**config.mk**
```make
export PLATFORM = asap7
export DESIGN_NAME = servo_pwm_bank
export DESIGN_NICKNAME = d
export VERILOG_FILES = /design/src/rtl/servo_pkg.sv /design/src/rtl/servo_channel.sv /design/src/rtl/servo_pwm_bank.sv
export SDC_FILE = /design/constraint.sdc
export NUM_CORES = 1
export LEC_CHECK = 0
export BUFFER_PORTS_ARGS = -buffer_cell BUFx2_ASAP7_75t_R
export CORE_UTILIZATION = 50
export CORNER = BC
export DETAILED_ROUTE_END_ITERATION = 10
export PLACE_DENSITY = 0.69
export SLEW_MARGIN = 20
export SYNTH_ARGS = -nofsm -noshare
export SYNTH_HDL_FRONTEND = slang
export SYNTH_HIERARCHICAL = 1
export SYNTH_MINIMUM_KEEP_SIZE = 0
export SYNTH_SLANG_ARGS = --single-unit
```
**constraint.sdc**
```tcl
# times in ps, capacitances in fF
create_clock -name clock -period 370 [get_ports clock]
set_input_delay 111 -clock clock [delete_from_list [all_inputs] [get_ports clock]]
set_output_delay 111 -clock clock [all_outputs]
set_load 10 [all_outputs]
```
**src/rtl/servo_pkg.sv**
```systemverilog
// Shared definitions for the servo PWM bank.
//   - clog2 / pulse_width_w: constant functions used to size counters and widths
//   - DEF_*: default configuration (50 MHz clock, 128 kHz tick, 20 ms frame)
//   - ch_state_e: per-channel lifecycle (disabled -> pending -> running)
package servo_pkg;

  localparam int DEF_CHANNELS    = 4;
  localparam int DEF_CTRL_W      = 8;
  localparam int DEF_CLK_HZ      = 50_000_000;
  localparam int DEF_TICK_HZ     = 128_000;
  localparam int DEF_FRAME_TICKS = 2560;
  localparam int DEF_MIN_TICKS   = 64;

  // Bits needed to hold 0..value-1. Never returns less than 1, so a
  // single-channel bank still gets a one-bit address port.
  function automatic int clog2(input int value);
    int bits;
    bits = 1;
    while ((1 << bits) < value) bits++;
    return bits;
  endfunction

  // Width of a pulse length in ticks: MIN_TICKS + active, active < 2^CTRL_W.
  function automatic int pulse_width_w(input int min_ticks, input int ctrl_w);
    return clog2(min_ticks + (1 << ctrl_w));
  endfunction

  // DISABLED: never loaded since reset; output held low.
  // PENDING : loaded, waiting for the next frame boundary to take its value.
  // RUNNING : emitting full pulses every frame.
  typedef enum logic [1:0] {
    CH_DISABLED,
    CH_PENDING,
    CH_RUNNING
  } ch_state_e;

endpackage

```
**src/rtl/servo_channel.sv**
```systemverilog
// One servo output: shadow setpoint, active value, slew limiter and the
// pulse comparator.
//   clock, reset_n   : system clock, async active-low reset
//   load             : valid load addressed to this channel (already decoded)
//   control          : setpoint captured into shadow on load
//   frame_update     : high on the clock edge at which the frame counter wraps
//   frame_cnt_next   : frame counter value after the coming edge
//   pwm              : registered servo pulse
module servo_channel import servo_pkg::*; #(
  parameter int CTRL_W    = 8,
  parameter int FRAME_W   = 12,
  parameter int MIN_TICKS = 64,
  parameter int SLEW_STEP = 0
) (
  input  logic               clock,
  input  logic               reset_n,
  input  logic               load,
  input  logic [CTRL_W-1:0]  control,
  input  logic               frame_update,
  input  logic [FRAME_W-1:0] frame_cnt_next,
  output logic               pwm
);

  localparam int MAX_VAL = (1 << CTRL_W) - 1;
  // Steps larger than the setpoint range behave exactly like no limiting.
  localparam int STEP    = (SLEW_STEP > MAX_VAL) ? MAX_VAL : SLEW_STEP;
  localparam int WIDTH_W = pulse_width_w(MIN_TICKS, CTRL_W);
  localparam logic signed [CTRL_W:0] STEP_S = (CTRL_W+1)'(STEP);

  ch_state_e            state, state_next;
  logic [CTRL_W-1:0]    shadow, active, active_next;
  logic signed [CTRL_W:0] diff;
  logic [WIDTH_W-1:0]   width_next;

  always_ff @(posedge clock or negedge reset_n) begin
    if (!reset_n) state <= CH_DISABLED;
    else          state <= state_next;
  end

  always_comb begin
    state_next = state;
    unique case (state)
      CH_DISABLED: if (load)         state_next = CH_PENDING;
      CH_PENDING:  if (frame_update) state_next = CH_RUNNING;
      default:     ;
    endcase
  end

  // Active value for the coming frame. A pending channel takes its shadow
  // directly; a running one moves toward it by at most STEP, never past it.
  always_comb begin
    diff        = $signed({1'b0, shadow}) - $signed({1'b0, active});
    active_next = active;
    if (frame_update) begin
      if (state != CH_RUNNING || STEP == 0) active_next = shadow;
      else if (diff > STEP_S)               active_next = active + CTRL_W'(STEP);
      else if (diff < -STEP_S)              active_next = active - CTRL_W'(STEP);
      else                                  active_next = shadow;
    end
    width_next = WIDTH_W'(MIN_TICKS) + WIDTH_W'(active_next);
  end

  // NOTE: shadow and active are a handful of flops per channel, not a RAM,
  // so they sit on the async reset like any other state register.
  always_ff @(posedge clock or negedge reset_n) begin
    if (!reset_n) begin
      shadow <= '0;
      active <= '0;
      pwm    <= 1'b0;
    end else begin
      if (load) shadow <= control;
      active <= active_next;
      // Uses post-edge counter and active value so the rising edge lands
      // on the frame-wrap edge itself.
      pwm <= (state_next == CH_RUNNING) &&
             (frame_cnt_next < FRAME_W'(width_next));
    end
  end

endmodule

```
**src/rtl/servo_pwm_bank.sv**
```systemverilog
// N-channel hobby-servo PWM generator. A prescaler produces a one-clock
// tick; ticks advance a frame counter shared by all channels, so every
// enabled output rises on the same edge.
//   clock, reset_n : system clock, async active-low reset
//   address        : channel targeted by load
//   control        : setpoint value
//   load           : sampled every clock; writes shadow[address]
//   pwm            : registered servo pulses, one bit per channel
//   frame_start    : one-clock pulse after the edge where the frame wraps
//   load_err       : one-clock pulse after a load to a nonexistent channel
module servo_pwm_bank import servo_pkg::*; #(
  parameter int CHANNELS    = DEF_CHANNELS,
  parameter int CTRL_W      = DEF_CTRL_W,
  parameter int CLK_HZ      = DEF_CLK_HZ,
  parameter int TICK_HZ     = DEF_TICK_HZ,
  parameter int FRAME_TICKS = DEF_FRAME_TICKS,
  parameter int MIN_TICKS   = DEF_MIN_TICKS,
  parameter int SLEW_STEP   = 0,
  parameter int ADDR_W      = clog2(CHANNELS)
) (
  input  logic                clock,
  input  logic                reset_n,
  input  logic [ADDR_W-1:0]   address,
  input  logic [CTRL_W-1:0]   control,
  input  logic                load,
  output logic [CHANNELS-1:0] pwm,
  output logic                frame_start,
  output logic                load_err
);

  localparam int DIV     = CLK_HZ / TICK_HZ;
  localparam int PRE_W   = clog2(DIV);
  localparam int FRAME_W = clog2(FRAME_TICKS);
  localparam logic [PRE_W-1:0]   PRE_LAST   = PRE_W'(DIV - 1);
  localparam logic [FRAME_W-1:0] FRAME_LAST = FRAME_W'(FRAME_TICKS - 1);
  localparam logic [ADDR_W:0]    CH_LIMIT   = (ADDR_W+1)'(CHANNELS);

  if (DIV < 2) begin : g_bad_div
    $error("servo_pwm_bank: CLK_HZ/TICK_HZ must be at least 2");
  end
  if (MIN_TICKS + (1 << CTRL_W) - 1 >= FRAME_TICKS) begin : g_bad_frame
    $error("servo_pwm_bank: longest pulse does not fit inside the frame");
  end
  if (CHANNELS < 1 || CHANNELS > 64) begin : g_bad_channels
    $error("servo_pwm_bank: CHANNELS must be 1..64");
  end

  logic [PRE_W-1:0]   pre_cnt;
  logic [FRAME_W-1:0] frame_cnt, frame_cnt_next;
  logic               tick, frame_wrap;
  logic               addr_ok, load_valid;

  // NOTE: every signal gets a default before any branch, so no path can
  // leave one unassigned and synthesis never infers a latch.
  always_comb begin
    tick           = (pre_cnt == PRE_LAST);
    frame_wrap     = tick && (frame_cnt == FRAME_LAST);
    frame_cnt_next = frame_cnt;
    if (frame_wrap) frame_cnt_next = '0;
    else if (tick)  frame_cnt_next = frame_cnt + FRAME_W'(1);
  end

  // Address widths are powers of two, so non-power-of-two banks need an
  // explicit range check.
  assign addr_ok    = ({1'b0, address} < CH_LIMIT);
  assign load_valid = load && addr_ok;

  // NOTE: non-blocking assignments make every register here sample the
  // pre-edge values, independent of statement order.
  always_ff @(posedge clock or negedge reset_n) begin
    if (!reset_n) begin
      pre_cnt     <= '0;
      frame_cnt   <= '0;
      frame_start <= 1'b0;
      load_err    <= 1'b0;
    end else begin
      pre_cnt     <= tick ? '0 : pre_cnt + PRE_W'(1);
      frame_cnt   <= frame_cnt_next;
      frame_start <= frame_wrap;
      load_err    <= load && !addr_ok;
    end
  end

  for (genvar i = 0; i < CHANNELS; i++) begin : g_ch
    servo_channel #(
      .CTRL_W    (CTRL_W),
      .FRAME_W   (FRAME_W),
      .MIN_TICKS (MIN_TICKS),
      .SLEW_STEP (SLEW_STEP)
    ) u_channel (
      .clock          (clock),
      .reset_n        (reset_n),
      .load           (load_valid && (address == ADDR_W'(i))),
      .control        (control),
      .frame_update   (frame_wrap),
      .frame_cnt_next (frame_cnt_next),
      .pwm            (pwm[i])
    );
  end

endmodule
```
==> impl_results.md <==
- Outcome: completed
- Final Hold Vio Count: 0
- First-pass GRT wire length: 2.16 mm
- Worst Max-Slew Pin Slew: 141 ps
- DP Cell Count: 699
- Hold_buf cts: 0
- Crit start category: flop
- 1st-pass router iterations: 4
- Synthesis-stage register bit count: 98
- Nets: 633
- Slew Viols, Final: 0
- Layout area overhead: 11.3%
- Slew margin rel.: 0.561
- Asr flop ratio synth: 1.00
- Non-Filler Instances: a little over 700
- Largest net degree at the start of global routing: approximately 40
- Worst Skew: 3.67 ps
- R2R depth: 10
- PortBufs: 17
- Total wire length: ~1.4 mm
- Total power: 0.620 mW
- DRT antenna net count: 0
- Initial Util: 0.515
- Wire per inst: around 1.9 um
- # rows: 45
- Post-Syn Area per Cell: 0.153 sq um
- H-tree Lvls: 3
- Worst-skew pair later-pin latency: 51 ps
- Drt drc: 0
- Synth Cell Area: about 78 sq um
- Largest stage delay, worst path: approximately 53 ps
- Die area: 209 sq um
- Vias in the first global route: 4,553
- FILL cells: 788
- Unrepaired setup endpoints after global routing: no
- Most common cell in the synthesized netlist: DFFASRHQNx1
- Gr usage total: 0.0803
- Achievable Freq: 2860 MHz
- LEAKAGE: 44.8 nW
- RD Place Congestion: 0.558
- Vias/cell: slightly below 7
- DP HPWL: 1.00 mm
- Clock sink count: 98
- Worst EP arrival: 386 ps
- Root Buffer: BUFx4
- Tightest Hold Check Type: reg -> reg
- Critical register-to-register path startpoint: frame_cnt[4]
- Hold Path Origin: g_ch[0].u_channel/active[0]
- PD cells: 7170 nW/um^2
- Post-synthesis sequential area ratio: 0.478
- CP cell instances: OR3x4, OR3x1, OR3x2, NOR2x1, INVx1, AO21x2, AO22x1, AO32x1, AO22x2, AOI211x1
- Slowest CP cell: DFFASRHQNx1
- Core area: 151 sq um
- Worst setup EP type: flop
- Hold path depth: 1
- Max IR drop VDD: 0.00216 V
- Main synth FF type: DFFASRHQNx1
- Final setup vio count: 0
- Post-CTS resize count: 0
- Max clock buf depth: 2
- Die W: 14.5 um
- Fin util: 0.573
- Share of cells above drive strength 1: 0.275
- Die Ht: 14.5 um
- Total CTS buffers: 9
- Fin crit share: 0.945
- Overflow after GRT: 0
- Worst hold endpoint: g_ch[0].u_channel/active[0]
- R2r setup slk: 20 ps
- Cell variety after synth: 38
- Post-synth top cells: DFFASRHQNx1 (98), INVx1 (63), AO21x1 (50)
- Worst Path Required: 407 ps
- Synth area leader: DFFASRHQNx1
- Post-layout min period: 350 ps
- CTS tree: done
- DRT iter0 DRCs: 107
- CP bufs+invs: 1
- Synthesized netlist cell count: 509
- Setup Fix Bufs, Post-CTS: 0
- Max Cap Viol: 0
- Multi-input logic area: 35.6 sq um
- Post-synth top area share: 0.478
- Critical path's top delay family: simple AND/OR/NAND/NOR gates
- Synth area leaders: DFFASRHQNx1 (48%), AO21x1 (5.6%), OA21x2 (4.3%)
- Number of antenna repair diodes: 0
- Clk slew on worst S/H paths: 23 ps
- I/O pins: 19
- Ys Warns: 36
- CP Class: reg -> reg
- Total negative setup slack: 0 ps
- Vias: 4,891
- Reg area: 37.1 sq um
- Crit path max fanout: 12
- RR Endpoint: g_ch[1].u_channel/pwm
## worst reg2reg max path, stage delays in order, from the launching register on
cell         delay, ps
DFFASRHQNx1         53
OR3x4               40
OR3x1               27
OR3x2               31
NOR2x1              32
INVx1               47
AO21x2              36
AO22x1              19
AO32x1              22
AO22x2              20
AOI211x1            10
## metal layers
metal,wire [um],vias to the layer above,part of all wire,GRT usage
M7,0,-,0,0
M6,0,0,0,0
M5,23,2,0.017,0.0228
M4,91,21,0.067,0.0172
M3,723,231,0.54,0.173
M2,511,2821,0.38,0.178
M1,-,1816,-,-
## stage by stage
stage / hold WS [ps] / worst slack, ps / area [sq um]
finish: 40.7 / 20.2 / 86.5
global placement: 40.0 / 29.3 / 84.3
detailed placement: 40.5 / 25.6 / 84.3
CTS: 40.9 / 22.2 / 86.5
floorplan: 38.9 / 43.2 / 81.8
global route: 42.0 / 10.5 / 86.5
## power by group
| group | internal, mW | leakage [nW] | switching (mW) |
|---|---|---|---|
| clock network | 0.0895 | 1.35 | 0.151 |
| logic | 0.0319 | 32.9 | 0.0391 |
| registers | 0.291 | 10.6 | 0.0177 |
| total | 0.413 | 44.8 | 0.208 |
## worst max-delay path by stage
stage / start / end / slack, ps / cells past startpoint
final: frame_cnt[4] / g_ch[1].u_channel/pwm / 20 / 10
after detailed placement: frame_cnt[4] / g_ch[2].u_channel/pwm / 26 / 10
after global routing: frame_cnt[4] / g_ch[1].u_channel/pwm / 10 / 10
after CTS: frame_cnt[4] / g_ch[1].u_channel/pwm / 22 / 10
after floorplan: frame_cnt[0] / g_ch[0].u_channel/pwm / 43 / 12
after global placement: frame_cnt[4] / g_ch[2].u_channel/pwm / 29 / 10
## logic make-up (layout without fill, tap and decap cells)
| logic type | Yosys count | after routing | share of synthesized area |
|---|---|---|---|
| and+or+nand+nor | 150 | 150 | 0.183 |
| buffers and inverters | 80 | 103 | 0.0610 |
| DFF | 98 | 98 | 0.478 |
| adders and majority gates | 4 | 4 | 0.00675 |
| xor gates and xnor gates | 26 | 26 | 0.0553 |
| AOI/OAI and AO/OA | 145 | 145 | 0.212 |
| other | 6 | 99 | 0.00338 |
## cell type report
type | instances | share of cell area
Clock buffer | 10 | 0.0133
Inverter | 63 | 0.0319
Tie cell | 99 | 0.0501
Tap cell | 90 | 0.0303
Multi-Input combinational cell | 325 | 0.411
Sequential cell | 98 | 0.430
Timing Repair Buffer | 24 | 0.0221
Clock inverter | 6 | 0.0115
## cell usage in the layout, fill, tap and decap left out, drive strengths merged, types with 4 or more instances in the layout
cell type and instances:
AND2 38, AND3 9, AO21 57, AO211 8
AO22 12, AO32 4, AOI21 12, AOI211 4
AOI22 4, BUF 34, DFFASRHQN 98, INV 67
MAJ 4, NAND2 15, NAND3 4, NOR2 29
NOR3 6, OA21 33, OAI21 8, OR2 14
OR3 21, OR4 7, OR5 5, TIEHI 98
XNOR2 15, XOR2 11
## state kept, by name, summed over array words and instances, names as in the netlist
| register | cells |
|---|---|
| frame_cnt | 12 |
| frame_start | 1 |
| g_ch.u_channel/active | 32 |
| g_ch.u_channel/pwm | 4 |
| g_ch.u_channel/shadow | 32 |
| g_ch.u_channel/state | 8 |
| pre_cnt | 9 |
Note: power is estimated with default switching activity, not from simulation.
